**config.mk**
```make
export PLATFORM = ihp-sg13g2
export DESIGN_NAME = pipe_hazard_ctrl
export DESIGN_NICKNAME = d
export VERILOG_FILES = /design/src/rtl/pipe_ctrl_pkg.sv /design/src/rtl/pipe_hazard_ctrl_div_counter.sv /design/src/rtl/pipe_hazard_ctrl.sv
export SDC_FILE = /design/constraint.sdc
export NUM_CORES = 1
export LEC_CHECK = 0
export BUFFER_PORTS_ARGS = -buffer_cell sg13g2_buf_1
export CORE_AREA = 35 35 98 101
export CTS_CLUSTER_DIAMETER = 40
export DETAILED_ROUTE_END_ITERATION = 6
export DIE_AREA = 0 0 133 136
export PLACE_DENSITY_LB_ADDON = 0.12
export SLEW_MARGIN = 5
export SYNTH_ARGS = -nofsm -noshare
export SYNTH_HDL_FRONTEND = slang
export SYNTH_HIERARCHICAL = 1
export SYNTH_SLANG_ARGS = --single-unit
```
**constraint.sdc**
```tcl
create_clock -name Clk -period 1.08 [get_ports Clk]
set_input_delay 0.054 -clock Clk [delete_from_list [all_inputs] [get_ports Clk]]
set_output_delay 0.054 -clock Clk [all_outputs]
set_load 0.01 [all_outputs]
```
**src/rtl/pipe_ctrl_pkg.sv**
```systemverilog
`default_nettype none
// ============================================================================
// Module   : pipe_ctrl_pkg
// Brief    : Shared state encoding, opcode constants and div decode helper
//            for the pipeline sequencing controller.
// Revision : 1.0 - initial release
// ============================================================================
package pipe_ctrl_pkg;

    typedef enum logic [1:0] {
        ST_RUN      = 2'd0,
        ST_BR_FLUSH = 2'd1,
        ST_DIV_WAIT = 2'd2,
        ST_DIV_DONE = 2'd3
    } pipe_state_t;

    localparam logic [5:0] OP_RTYPE  = 6'b000000;
    localparam logic [5:0] OP_ADDI   = 6'b001000;
    localparam logic [5:0] OP_BEQ    = 6'b000100;
    localparam logic [5:0] OP_BNE    = 6'b000101;
    localparam logic [5:0] FUNCT_DIV = 6'b011010;

    function automatic logic is_div(input logic [5:0] opcode, input logic [5:0] funct);
        return (opcode == OP_RTYPE) && (funct == FUNCT_DIV);
    endfunction

endpackage
`default_nettype wire

```
**src/rtl/pipe_hazard_ctrl_div_counter.sv**
```systemverilog
`default_nettype none
// ============================================================================
// Module   : div_cycle_counter
// Brief    : Loadable non-wrapping down-counter that times the divider's
//            busy window; reports when it has reached zero.
// Revision : 1.0 - initial release
// ============================================================================
module div_cycle_counter #(
    parameter int DIV_CYCLES = 32
) (
    input  logic Clk,
    input  logic Reset_n,
    input  logic i_load,
    input  logic i_dec,
    output logic o_zero
);

    localparam int CNT_W = (DIV_CYCLES > 2) ? $clog2(DIV_CYCLES) : 1;
    localparam logic [CNT_W-1:0] C_LOAD_VAL = CNT_W'(DIV_CYCLES - 1);

    logic [CNT_W-1:0] r_count;

    always_ff @(posedge Clk or negedge Reset_n) begin
        if (!Reset_n) begin
            r_count <= '0;
        end else if (i_load) begin
            r_count <= C_LOAD_VAL;
        end else if (i_dec && (r_count != '0)) begin
            r_count <= r_count - 1'b1;
        end
    end

    assign o_zero = (r_count == '0);

endmodule
`default_nettype wire

```
**src/rtl/pipe_hazard_ctrl.sv**
```systemverilog
`default_nettype none
// ============================================================================
// Module   : pipe_hazard_ctrl
// Brief    : Stall/flush sequencer for PC, IF/ID and ID/EX: branch squash and
//            iterative-divide freeze. Optional counters: PIPE_CTRL_PERF_EN.
// Revision : 1.0 - initial release
// ============================================================================
module pipe_hazard_ctrl
    import pipe_ctrl_pkg::*;
#(
    parameter int DIV_CYCLES = 32
) (
    input  logic        Clk,
    input  logic        Reset_n,
    input  logic [5:0]  EX_OpCode,
    input  logic [5:0]  EX_Funct,
    input  logic        EX_BranchTaken,
    output logic        PCWrite,
    output logic        IF_ID_Write,
    output logic        IF_ID_Flush,
    output logic        ID_EX_Write,
    output logic        FlushRegisters,
    output logic        Div_Start,
    output logic        Div_Busy,
    output logic [31:0] Stall_Count,
    output logic [31:0] Flush_Count
);

    pipe_state_t r_state;
    pipe_state_t w_next_state;
    logic        w_load;
    logic        w_dec;
    logic        w_cnt_zero;
    logic        w_ex_is_div;

    assign w_ex_is_div = is_div(EX_OpCode, EX_Funct);
    assign w_dec       = (r_state == ST_DIV_WAIT);

    div_cycle_counter #(
        .DIV_CYCLES (DIV_CYCLES)
    ) u_div_cycle_counter (
        .Clk     (Clk),
        .Reset_n (Reset_n),
        .i_load  (w_load),
        .i_dec   (w_dec),
        .o_zero  (w_cnt_zero)
    );

    always_comb begin
        w_next_state = r_state;
        w_load       = 1'b0;
        case (r_state)
            ST_RUN, ST_DIV_DONE: begin
                if (EX_BranchTaken) begin
                    w_next_state = ST_BR_FLUSH;
                end else if (w_ex_is_div) begin
                    w_next_state = ST_DIV_WAIT;
                    w_load       = 1'b1;
                end else begin
                    w_next_state = ST_RUN;
                end
            end
            ST_BR_FLUSH: w_next_state = ST_RUN;
            ST_DIV_WAIT: begin
                if (w_cnt_zero) begin
                    w_next_state = ST_DIV_DONE;
                end
            end
            default:     w_next_state = ST_RUN;
        endcase
    end

    // Outputs are flops decoded from the next state so they land on the same
    // edge as the state itself and reset asynchronously with it.
    always_ff @(posedge Clk or negedge Reset_n) begin
        if (!Reset_n) begin
            r_state        <= ST_RUN;
            PCWrite        <= 1'b1;
            IF_ID_Write    <= 1'b1;
            ID_EX_Write    <= 1'b1;
            IF_ID_Flush    <= 1'b0;
            FlushRegisters <= 1'b0;
            Div_Start      <= 1'b0;
            Div_Busy       <= 1'b0;
        end else begin
            r_state        <= w_next_state;
            PCWrite        <= (w_next_state != ST_DIV_WAIT);
            IF_ID_Write    <= (w_next_state != ST_DIV_WAIT);
            ID_EX_Write    <= (w_next_state != ST_DIV_WAIT);
            IF_ID_Flush    <= (w_next_state == ST_BR_FLUSH);
            FlushRegisters <= (w_next_state == ST_BR_FLUSH);
            Div_Start      <= w_load;
            Div_Busy       <= (w_next_state == ST_DIV_WAIT);
        end
    end

`ifdef PIPE_CTRL_PERF_EN
    logic [31:0] r_stall_count;
    logic [31:0] r_flush_count;

    always_ff @(posedge Clk or negedge Reset_n) begin
        if (!Reset_n) begin
            r_stall_count <= 32'd0;
            r_flush_count <= 32'd0;
        end else begin
            if (r_state == ST_DIV_WAIT) begin
                r_stall_count <= r_stall_count + 32'd1;
            end
            if (w_next_state == ST_BR_FLUSH) begin
                r_flush_count <= r_flush_count + 32'd1;
            end
        end
    end

    assign Stall_Count = r_stall_count;
    assign Flush_Count = r_flush_count;
`else
    assign Stall_Count = 32'd0;
    assign Flush_Count = 32'd0;
`endif

endmodule
`default_nettype wire

```
Yosys cells after proc, flatten, opt, wreduce, memory -nomap -nowiden

Cells that the tools add are included.

Output and inout port bits: 71
Word-level logic and storage cells: 31
Flip-flop bits (word level): 11
Input bits: 15

Eq/ne operators: 7
$add $sub $neg: 1
Reduce and logical (&&, ||, !) cells: 8
Multiplexer cells: 9

Operators by type and width:

| cell                                              | number |
|---|---|
| two-way mux 5 bit                                 | 2 |
| == test 2 bit (second input constant)             | 3 |
| == test 6 x 5 -> 1 bit (second input constant)    | 1 |
| zero test 6 bit                                   | 1 |
| two-way mux 2 bit                                 | 3 |
| case mux 2 bit (3 select lines)                   | 1 |
| zero test 5 bit                                   | 1 |
| nonzero test 5 bit                                | 1 |
| subtractor 5 x 1 -> 5 bit (second input constant) | 1 |
| == test 2 x 1 -> 1 bit (second input constant)    | 2 |
| two-way mux 1 bit                                 | 3 |
| logical AND 1 bit                                 | 2 |
| zero test 2 bit                                   | 1 |
| inequality test 2 bit (second input constant)     | 1 |
| nonzero test 2 bit                                | 1 |
| OR reduction 2 bit                                | 1 |

Longest topological paths before layout

Gate-level depths: netlist of the first run.

Word-level depth: 6
Gate-level depth with buffers: 6
Depth with buffers taken out: 6

Modules after synthesis

The synthesis of the first run kept the hierarchy.

By module, submodules not included:

| module            | area an instance (µm²) | cells each | instances |
|---|---|---|---|
| pipe_hazard_ctrl  | 1,012.4                | 97         | 1 |
| div_cycle_counter | 457.2                  | 27         | 1 |

Worst setup path before layout of the first run

Ideal clock, no wire load.

Path type: in2reg
Start point: in EX_OpCode[3]
End point: reg u_div_cycle_counter.r_count[4]
Path buffers: 0
Data arrival time: 0.695 ns
Path slack: 0.258 ns
Stages on the path: 6
Library setup time: 0.127 ns
Cell sequence: or3_1 nor4_2 nand3_1 nor2_1 inv_1 o21ai_1

Word-level cells in the longest chain between the ends: 6
Elaborated cells on any way between the ends: 7
Those cells by class: mux: 4; reduce/logical: 3

Ends and longest elaborated chain:

| element                                                        | line                               | source |
|---|---|---|
| start, declared                                                | pipe_hazard_ctrl.sv:15             | `input logic [5:0] EX_OpCode,` |
| zero test 6 bit *                                              | pipe_ctrl_pkg.sv:24                | `return (opcode == OP_RTYPE) && (funct == FUNCT_DIV);` |
| logical AND 1 bit *                                            | pipe_ctrl_pkg.sv:24                |  |
| two-way mux 1 bit *                                            | pipe_hazard_ctrl.sv:56             | `end else if (w_ex_is_div) begin` |
| two-way mux 1 bit *                                            | pipe_hazard_ctrl.sv:54             | `if (EX_BranchTaken) begin` |
| two-way mux 1 bit *                                            | pipe_hazard_ctrl.sv:52             | `case (r_state)` |
| net w_load                                                     | pipe_hazard_ctrl.sv:31             | `logic w_load;` |
| two-way mux 5 bit / nonzero test 2 bit (equally long branches) | n/a                                |  |
| end signal, assigned                                           | pipe_hazard_ctrl_div_counter.sv:29 | `r_count <= r_count - 1'b1;` |
| end, declared                                                  | pipe_hazard_ctrl_div_counter.sv:21 | `logic [CNT_W-1:0] r_count;` |

Mark *: on every way through the listed nets, which the timed path passes. The rest lies on a longest branch.
A chain may end at the register's enable or synchronous reset.

Worst setup path in the final report of the first run

Start point: reg r_state[1]
End point: reg u_div_cycle_counter.r_count[2]

Elaborated cells on any way between the ends: 8
Those cells by class: eq/ne: 2; mux: 2; reduce/logical: 4

RTL lines:

| element                             | line                               | source |
|---|---|---|
| start, declared                     | pipe_hazard_ctrl.sv:29             | `pipe_state_t r_state;` |
| start signal, assigned              | pipe_hazard_ctrl.sv:86             | `r_state <= w_next_state;` |
| == test 2 bit                       | pipe_hazard_ctrl.sv:37             | `assign w_dec = (r_state == ST_DIV_WAIT);` |
| net w_dec                           | pipe_hazard_ctrl.sv:32             | `logic w_dec;` |
| logical AND 1 bit                   | pipe_hazard_ctrl_div_counter.sv:28 | `end else if (i_dec && (r_count != '0)) begin` |
| nonzero test 2 bit (no source line) | n/a                                |  |

The timed path passes the listed nets, and every way through them passes these cells.

==> results of run 1 <==
sequential cells by signal, summed over array words and instances, names as in the netlist:
signal and count:
Div_Busy 1, r_state 2, Div_Start 1, ID_EX_Write 1, FlushRegisters 1, u_div_cycle_counter/r_count 5
per-layer routing:
layer | up-vias | share of wire [%] | wire, um
Metal4 | 0 | 0.22 | 10
Metal2 | 211 | 49 | 2240
Metal5 | - | 0 | 0
Metal3 | 2 | 50 | 2280
Metal1 | 318 | - | -
final cells by class:
class / count / area, um^2 / area share (%)
tie cells: 64 / 464 / 28.3
inverters: 7 / 38.1 / 2.32
multi-input cells: 38 / 399 / 24.3
clock inverters: 1 / 5.44 / 0.332
clock buffers: 3 / 27.2 / 1.66
flip-flops and latches: 11 / 539 / 32.9
repair buffers: 23 / 167 / 10.2
path summary, 6_finish.rpt:
| path | from | slack, ps | to |
|---|---|---|---|
| worst max-delay path | r_state[1]$_DFF_PN0_ | 170 | u_div_cycle_counter/r_count[2]$_DFFE_PN0P_ |
| worst min register to register | r_state[1]$_DFF_PN0_ | 330 | r_state[1]$_DFF_PN0_ |
| max in group asynchronous | Reset_n | 690 | u_div_cycle_counter/r_count[1]$_DFFE_PN0P_ |
| worst max register to register | r_state[1]$_DFF_PN0_ | 170 | u_div_cycle_counter/r_count[2]$_DFFE_PN0P_ |
| worst min-delay path | EX_BranchTaken | 70 | FlushRegisters$_DFF_PN0_ |
| min in group asynchronous | Reset_n | 110 | u_div_cycle_counter/r_count[2]$_DFFE_PN0P_ |
synth_stat cells:
library cell,n,area (um^2)
a21oi_1,5,45.4
and2_1,1,9.07
buf_1,67,486
dfrbpq_1,11,539
inv_1,7,38.1
nand2_1,1,7.26
nand2b_1,1,9.07
nand2b_2,2,29.0
nand3_1,3,27.2
nand3b_1,1,12.7
nor2_1,3,21.8
nor2b_1,3,27.2
nor3_1,2,18.1
nor3_2,1,16.3
nor4_1,2,21.8
nor4_2,1,21.8
o21ai_1,6,54.4
or2_1,1,9.07
or3_1,2,25.4
or3_2,1,14.5
or4_1,1,14.5
tielo,1,7.26
xnor2_1,1,14.5
report_power, final:
part	switching [mW]	internal [mW]
logic	0.0812	0.0157
registers	0.00265	0.530
clock network	0.0874	0.0584
total	0.171	0.604
stage by stage:
step	hold slack (ps)	utilization (%)	setup slack (ps)	instances	instance area, um^2
final	69.0	43.1	166	147	1640
after global routing	71.1	43.1	81.4	147	1640
after CTS	66.2	43.1	165	147	1640
after detailed placement	253	42.3	167	143	1610
after global placement	254	42.3	188	143	1610
after floorplan	150	-	258	187	1930
worst register-to-register path: cells and delay by family (launching register included):
family | cells | stage delay, ps
flip-flops | 1 | 230
AND/OR/NAND/NOR | 4 | 570
cells by family (layout without fill, tap and decap cells):
group                  count (synthesis)  after routing  share of synthesized area (%)
flip-flops                            11             11                           36.7
AO/OA/AOI/OAI                         11             11                           6.79
buffers and inverters                 74             34                           35.7
AND/OR/NAND/NOR                       26             26                           19.4
XOR/XNOR                               1              1                          0.988
other                                  1             64                          0.494
==> summary.md, run 1 <==
| Metric | Value |
|---|---|
| Status | `finished clean` |
| Final WL | `4540 um` |
| Die Span Y | `136 um` |
| Busiest layer in global routing | `Metal2` |
| Die Wd | `133 um` |
| Reg2reg path depth | `4` |
| Commonest non-fill, non-tap cell in the layout | `tielo` |
| Mapped Area | `1470 um^2` |
| # IOs | `86` |
| Max-fanout violation count | `0` |
| Leak Pwr | `135 nW` |
| Initial antenna violation count | `0` |
| Number of max-cap violations | `0` |
| Number of global-route vias before repair | `584` |
| Pin slew with the least headroom to its limit | `212 ps` |
| Dpl hpwl | `4250 um` |
| CTS tree | `built` |
| Hold Crit Class | `in2reg` |
| Syn avg cell area | `11.9 um^2` |
| First-pass GRT wire length | `5800 um` |
| Final count of hold timing violations | `0` |
| Final setup fails | `0` |
| Hold path depth | `2` |
| CP cell instances | `nor2b_1, nand2b_2, or3_2, nand3_1` |
| Maximum VDD drop | `3210 uV` |
| Root Driver | `buf_2` |
| Slowest Stage Delay on Critical Path | `230 ps` |
| Worst clock skew | `1.96 ps` |
| Cell family with most CP delay | `simple AND/OR/NAND/NOR gates` |
| Crit-path slowest cell | `dfrbpq_1` |
| Routed Antenna Nets | `0` |
| Crit Path Class | `reg2reg` |
| CTS buffer count | `3` |
| Metal4 usage | `0%` |
| Worst-case clock buffer depth | `2` |
| CP required | `1130 ps` |
| Port bufs | `21` |
| Clock Sinks | `11` |
| Worst skew pair latency | `170 ps` |
| Total GRT Usage | `3.43%` |
| Critical Path Stages | `4` |
| Htree depth | `1` |
| DR WL/cell | `30.9 um` |
| Final min period | `914 ps` |
| Gate Count Post-Synth | `124` |
| Metal2 usage | `7.71%` |
| Setup Buffers After CTS | `0` |
| Tot Pwr | `775 uW` |
| Final period util | `84.6%` |
| # nets final | `163` |
| Post-synthesis sequential area ratio | `36.7%` |
| Crit path max fanout | `8` |
| Slew Viols, Final | `0` |
| RSZ-0062 raised after global routing | `false` |
| Fillers | `252` |
| Startpoint Class | `register` |
| Buf/Inv on CP | `0` |
| DR pass1 iterations | `3` |
| Grt total ovfl | `0` |
| Core area | `3800 um^2` |
| DRT iter0 DRCs | `7` |
| Power density cells | `473 nW/um^2` |
| Reg clk slew, reported paths | `70 ps` |
| Layout area overhead | `11.6%` |
| Die area | `18100 um^2` |
| Hold Buf Count CTS | `0` |
| Most frequent cells in the layout | `tielo (64), buf_1 (23), dfrbpq_1 (11)` |
| Via/cell ratio | `3.61` |
| Slew margin rel. | `91.6%` |
| CP Capture Type | `register` |
| Metal3 GRT Util | `6.16%` |
| Fraction of layout cells with a size suffix above 1 | `5.44%` |
| Distinct cells, synth | `23` |
| Critical Path AT | `970 ps` |
| Starting Density | `38.6%` |
| Synth Warn # | `4` |
| Post-route setup TNS | `0 ps` |
| # diodes | `0` |
| Post-synthesis sequential element count | `11` |
| Post-cts sizing count | `0` |
| DRC | `0` |
| GP Congestion | `0.558` |
| Max Freq | `1090 MHz` |
| Largest net degree at the start of global routing | `9` |
| Via count | `531` |
| Well Taps | `0` |
| Std cell rows | `16` |
Note: power is estimated with default switching activity, not from simulation.
==> run 2: changes to the inputs <==
clock period = 0.95 ns   (was 1.08 ns; I/O delays follow)
==> run 2 against run 1 <==
Net effect:
- critical path depth up 1
- die area unchanged
- worst setup slack worse by 83 ps
- cell count grew 1.4%
- flip-flop and latch count unchanged
- utilization up 0.43 points
- sequential share of layout area down 0.32 points
- power increased by 13%
==> summary.md, run 2 (synthesis results as in run 1) <==
| Metric | Value |
|---|---|
| Worst-case clock buffer depth | `2 (unchanged)` |
| # nets final | `165 (+1.2%)` |
| Die Wd | `133 um (unchanged)` |
| Via/cell ratio | `3.70 (+2.4%)` |
| Commonest non-fill, non-tap cell in the layout | `tielo` |
| Root Driver | `buf_2` |
| Max Freq | `1150 MHz (+5.5%)` |
| Worst clock skew | `1.42 ps (-0.531 ps)` |
| Maximum VDD drop | `4090 uV (+27%)` |
| Most frequent cells in the layout | `tielo (64), buf_1 (24), dfrbpq_1 (11)` |
| Total GRT Usage | `3.55% (+0.12 points)` |
| Slowest Stage Delay on Critical Path | `220 ps (about the same)` |
| Hold Crit Class | `in2reg` |
| Std cell rows | `16 (unchanged)` |
| Worst skew pair latency | `160 ps (about the same)` |
| Final WL | `4630 um (+2.2%)` |
| # IOs | `86 (unchanged)` |
| Core area | `3800 um^2 (unchanged)` |
| Crit path max fanout | `4 (-4)` |
| Crit-path slowest cell | `dfrbpq_1` |
| Post-cts sizing count | `0 (unchanged)` |
| Die Span Y | `136 um (unchanged)` |
| Leak Pwr | `136 nW (+0.51%)` |
| Final Cell Area | `1660 um^2 (+1.0%)` |
| Htree depth | `1 (unchanged)` |
| Initial antenna violation count | `0 (unchanged)` |
| Number of max-cap violations | `0 (unchanged)` |
| Biggest regs | `u_div_cycle_counter/r_count x5, r_state x2` |
| Pin slew with the least headroom to its limit | `169 ps (-43.1 ps)` |
| Buf/Inv on CP | `0 (unchanged)` |
| Status | `finished clean` |
| Grt total ovfl | `0 (unchanged)` |
| CP required | `1000 ps (-130 ps)` |
| Reg clk slew, reported paths | `60 ps (about the same)` |
| Port bufs | `21 (unchanged)` |
| GP Congestion | `0.562 (+0.79%)` |
| CTS buffer count | `3 (unchanged)` |
| DR WL/cell | `31.1 um (+0.79%)` |
| Die area | `18100 um^2 (unchanged)` |
| Routed Antenna Nets | `0 (unchanged)` |
| Fraction of layout cells with a size suffix above 1 | `6.04% (+0.60 points)` |
| Critical Path AT | `920 ps (-50 ps)` |
| Max-fanout violation count | `0 (unchanged)` |
| Power density cells | `529 nW/um^2 (+12%)` |
| CTS tree | `built` |
| Tot Pwr | `877 uW (+13%)` |
| Dpl hpwl | `4340 um (+2.0%)` |
| Final min period | `867 ps (-47.2 ps)` |
| CP Capture Type | `register` |
| CP cell instances | `nor3_2, nor2b_1, nor2b_1, nand3b_1, o21ai_1` |
| Post-Place Cell Area | `1620 um^2 (+1.0%)` |
| RSZ-0062 raised after global routing | `false` |
| Slew margin rel. | `93.3% (+1.7 points)` |
| Clock Sinks | `11 (unchanged)` |
| Layout area overhead | `12.7%` |
| Post-route setup TNS | `0 ps (unchanged)` |
| DRT iter0 DRCs | `14 (+7)` |
| Final count of hold timing violations | `0 (unchanged)` |
| Cell mode on critical path | `nor2b_1` |
| Crit Path Class | `reg2reg` |
| Well Taps | `0 (unchanged)` |
| Starting Density | `38.6% (unchanged)` |
| # diodes | `0 (unchanged)` |
| Final period util | `91.2% (+6.6 points)` |
| Number of global-route vias before repair | `622 (+6.5%)` |
| Slew Viols, Final | `0 (unchanged)` |
| Max FFs per register | `5 (unchanged)` |
| DR pass1 iterations | `4 (+1)` |
| Hold Worst Slack | `69.7 ps (+0.665 ps)` |
| Startpoint Class | `register` |
| Final setup fails | `0 (unchanged)` |
| Via count | `551 (+3.8%)` |
| First-pass GRT wire length | `6130 um (+5.7%)` |
| Largest net degree at the start of global routing | `9 (unchanged)` |
| Setup Buffers After CTS | `0 (unchanged)` |
| Largest reg by FF count | `u_div_cycle_counter/r_count` |
| Hold Buf Count CTS | `0 (unchanged)` |
| DRC | `0 (unchanged)` |
| Cell family with most CP delay | `simple AND/OR/NAND/NOR gates` |
-- run 2: where the power goes --
group	internal, mW	switching, mW	total [mW]
Sequential	0.603	0.00356	0.607
Clock	0.0662	0.0922	0.159
Combinational	0.0183	0.0932	0.111
Total	0.688	0.189	0.877
-- run 2: final cells by class --
cell class	count	area, um^2
sequential	11	539
inverter	7	38.1
tie	64	464
fill	249	2150
timing repair buffer	25	183
clock inverter	1	5.44
multi-input combinational	38	399
clock buffer	3	27.2
-- run 2: worst reg2reg max path, stage delays in order, from the launching register on --
cell and delay (ps):
dfrbpq_1 220, nor3_2 110, nor2b_1 140, nor2b_1 140, nand3b_1 100, o21ai_1 50
-- run 2: per-layer routing --
| metal | GRT usage (%) | wire length (um) | up-vias |
|---|---|---|---|
| Metal5 | 0 | 0 | - |
| Metal1 | - | - | 323 |
| Metal4 | 0 | 19 | 0 |
| Metal3 | 6.25 | 2320 | 4 |
| Metal2 | 8.14 | 2300 | 224 |
-- run 2: path summary, 6_finish.rpt --
kind,startpoint,end,slack [ps],depth (start not counted)
hold reg to reg,r_state[1]$_DFF_PN0_,ID_EX_Write$_DFF_PN1_,350,2
max in group asynchronous,Reset_n,r_state[1]$_DFF_PN0_,610,2
hold / removal,EX_BranchTaken,FlushRegisters$_DFF_PN0_,70,2
min in group asynchronous,Reset_n,u_div_cycle_counter/r_count[4]$_DFFE_PN0P_,180,1
setup / recovery,u_div_cycle_counter/r_count[2]$_DFFE_PN0P_,Div_Busy$_DFF_PN0_,80,5
setup reg to reg,u_div_cycle_counter/r_count[2]$_DFFE_PN0P_,Div_Busy$_DFF_PN0_,80,5
-- run 2: through the flow --
stage / setup slack [ps] / utilization (%) / cells
finish: 83.4 / 43.6 / 149
global route: 14.1 / 43.6 / 149
global placement: 56.7 / 42.7 / 145
floorplan: 135 / - / 187
CTS: 79.5 / 43.6 / 149
detailed placement: 37.8 / 42.7 / 145
==> run 3: changes to the inputs <==
CELL_PAD_IN_SITES_DETAIL_PLACEMENT = 1   (was not set)
CELL_PAD_IN_SITES_GLOBAL_PLACEMENT = 2   (was not set)
CORE_AREA = not set   (was 35 35 98 101)
CORE_MARGIN = 25   (was not set)
CORE_UTILIZATION = 19   (was not set)
DIE_AREA = not set   (was 0 0 133 136)
SLEW_MARGIN = 20   (was 5)
==> run 3 against run 2 <==
Net effect:
- first-iteration DRC count rose to 3.0 times the previous value
- global-route usage fell by 0.66 points
- routed wire length fell by 8.8%
- die area rose by 5.2%
- critical path type unchanged
- combinational power fell by 5%
- power rose by 7.6%
- final area rose by 2.3%
- sequential power barely moved
==> summary.md, run 3 (synthesis results as in run 1) <==
| Metric | Value |
|---|---|
| Status | `finished clean` |
| Port bufs | `21 (unchanged)` |
| Final count of hold timing violations | `0 (unchanged)` |
| Startpoint Class | `register` |
| Post-layout util | `23.3% (-20 points)` |
| CP required | `1010 ps (about the same)` |
| DR WL/cell | `28.2 um (-9.5%)` |
| Sequential power share | `64.6% (-4.6 points)` |
| Buf/Inv on CP | `0 (unchanged)` |
| Cell family with most CP delay | `simple AND/OR/NAND/NOR gates` |
| Crit Path Class | `reg2reg` |
| Worst clock skew | `1.54 ps (+0.116 ps)` |
| Via count | `599 (+8.7%)` |
| Pin slew with the least headroom to its limit | `174 ps (+5.19 ps)` |
| Via/cell ratio | `3.99 (+8.0%)` |
| Dpl hpwl | `3850 um (-11%)` |
| Pint | `744 uW (+8.2%)` |
| Core area | `7260 um^2 (+91%)` |
| Total GRT Usage | `2.88% (-0.66 points)` |
| Reg clk slew, reported paths | `40 ps (-20 ps)` |
| RSZ-0062 raised after global routing | `false` |
| First-pass GRT wire length | `5740 um (-6.5%)` |
| Starting Density | `20.2% (-18 points)` |
| Slew margin rel. | `93.1% (-0.21 points)` |
| Max Freq | `1150 MHz (about the same)` |
| Grt total ovfl | `0 (unchanged)` |
| DRT iter0 DRCs | `42 (+28)` |
| CP cell instances | `nor3_2, nor2b_2, nor2b_2, nand3b_1, o21ai_1` |
| Post-Place Cell Area | `1620 um^2 (unchanged)` |
| Max FFs per register | `5 (unchanged)` |
| Clock power share | `24.2% (+6.1 points)` |
| Final Cell Area | `1690 um^2 (+2.3%)` |
| Layout area overhead | `15.3%` |
| Die area | `19000 um^2 (+5.2%)` |
| Root Driver | `buf_4` |
| Crit-path slowest cell | `dfrbpq_1` |
| Max-fanout violation count | `0 (unchanged)` |
| Die Span Y | `138 um (+1.4%)` |
| Metal2 Wirelength | `2080 um (-9.5%)` |
| Largest net degree at the start of global routing | `9 (unchanged)` |
| # nets final | `166 (+0.61%)` |
| Sw frac | `21.1% (-0.47 points)` |
| CTS buffer count | `3 (unchanged)` |
| Fillers | `589 (+140%)` |
| Worst skew pair latency | `170 ps (about the same)` |
| DRC | `0 (unchanged)` |
| Final setup fails | `0 (unchanged)` |
| Clock Sinks | `11 (unchanged)` |
| Die Wd | `138 um (+3.7%)` |
| Htree depth | `1 (unchanged)` |
| # diodes | `0 (unchanged)` |
| Well Taps | `0 (unchanged)` |
| DR pass1 iterations | `4 (unchanged)` |
| # IOs | `86 (unchanged)` |
| Leak Pwr | `333 nW (+150%)` |
| Biggest regs | `u_div_cycle_counter/r_count x5, r_state x2` |
| Crit path max fanout | `4 (unchanged)` |
| Power density cells | `556 nW/um^2 (+5.1%)` |
| Number of max-cap violations | `0 (unchanged)` |
| Most frequent cells in the layout | `tielo (64), buf_1 (25), dfrbpq_1 (11)` |
| Hold Buf Count CTS | `0 (unchanged)` |
| Final period util | `91.2% (about the same)` |
| Final WL | `4220 um (-8.8%)` |
| Hold Crit Class | `in2reg` |
| Net Switching | `199 uW (+5.2%)` |
| Fraction of layout cells with a size suffix above 1 | `8.67% (+2.6 points)` |
| GP Congestion | `0.523 (-6.9%)` |
| Largest reg by FF count | `u_div_cycle_counter/r_count` |
| Critical Path AT | `920 ps (about the same)` |
| Number of global-route vias before repair | `680 (+9.3%)` |
| WL Metal3 | `2130 um (-8.0%)` |
| Hold Worst Slack | `78.0 ps (+8.27 ps)` |
| Final min period | `866 ps (-0.603 ps)` |
| Commonest non-fill, non-tap cell in the layout | `tielo` |
| Tot Pwr | `943 uW (+7.6%)` |
| Slowest Stage Delay on Critical Path | `210 ps (about the same)` |
| Initial antenna violation count | `0 (unchanged)` |
| Std cell rows | `22 (+6)` |
| Slew Viols, Final | `0 (unchanged)` |
| CTS tree | `built` |
| Cell mode on critical path | `nor2b_2` |
| Worst-case clock buffer depth | `2 (unchanged)` |
| Comb power frac | `11.2% (-1.5 points)` |
| Routed Antenna Nets | `0 (unchanged)` |
| Maximum VDD drop | `2130 uV (-48%)` |
| Metal4 wire len | `13 um (-32%)` |
| CP Capture Type | `register` |
| Post-route setup TNS | `0 ps (unchanged)` |
==> run 3: changes by cell type in the layout (fill, tap and decap cells not counted) <==
cell     delta
buf_2       -3
buf_4       +3
nor2b_1     -3
nor2b_2     +3
buf_1       +1
nor2_1      -1
nor2_2      +1
==> run 3: what timing repair did <==
item / 4_1_cts / 5_1_grt
gates resized for setup: 0 / 4
setup buffers: 0 / 1
setup endpoints to repair: 0 / 6
endpoints found under the hold margin: 0 / 0
==> run 3: area by class of cell <==
cell class	instances	area [um^2]	area share (%)
tie cells	64	464	27.4
clock inverters	1	5.44	0.321
inverters	7	38.1	2.25
repair buffers	26	191	11.2
clock buffers	3	43.5	2.57
multi-input cells	38	414	24.4
flip-flops and latches	11	539	31.8
==> run 3: metal layers <==
| metal | vias to the layer above | GRT usage (%) | share of wire [%] |
|---|---|---|---|
| Metal2 | 268 | 6.53 | 49 |
| Metal1 | 325 | - | - |
| Metal3 | 6 | 5.13 | 50 |
| Metal5 | - | 0 | 0 |
| Metal4 | 0 | 0 | 0.31 |
==> run 3: path summary, 6_finish.rpt <==
path,start,to,slack (ps),cells past startpoint
setup / recovery,u_div_cycle_counter/r_count[2]$_DFFE_PN0P_,Div_Busy$_DFF_PN0_,80,5
hold / removal,EX_BranchTaken,FlushRegisters$_DFF_PN0_,80,2
setup reg to reg,u_div_cycle_counter/r_count[2]$_DFFE_PN0P_,Div_Busy$_DFF_PN0_,80,5
hold reg to reg,r_state[1]$_DFF_PN0_,r_state[1]$_DFF_PN0_,330,2
max in group asynchronous,Reset_n,r_state[1]$_DFF_PN0_,640,2
min in group asynchronous,Reset_n,FlushRegisters$_DFF_PN0_,100,1
==> run 3: power by group through the flow <==
stage | sequential, mW | clock [mW] | combinational, mW
detailed placement | 0.617 | 0 | 0.0891
finish | 0.610 | 0.228 | 0.106
global route | 0.609 | 0.256 | 0.125
CTS | 0.609 | 0.236 | 0.0894
global placement | 0.617 | 0 | 0.0886
floorplan | 0.617 | 0 | 0.113
==> run 3: per-stage QoR <==
step / instances / setup slack, ps
after floorplan: 187 / 135
after global placement: 145 / 23.6
after detailed placement: 145 / 4.74
after CTS: 149 / 28.2
after global routing: 150 / 7.89
final: 150 / 84.0
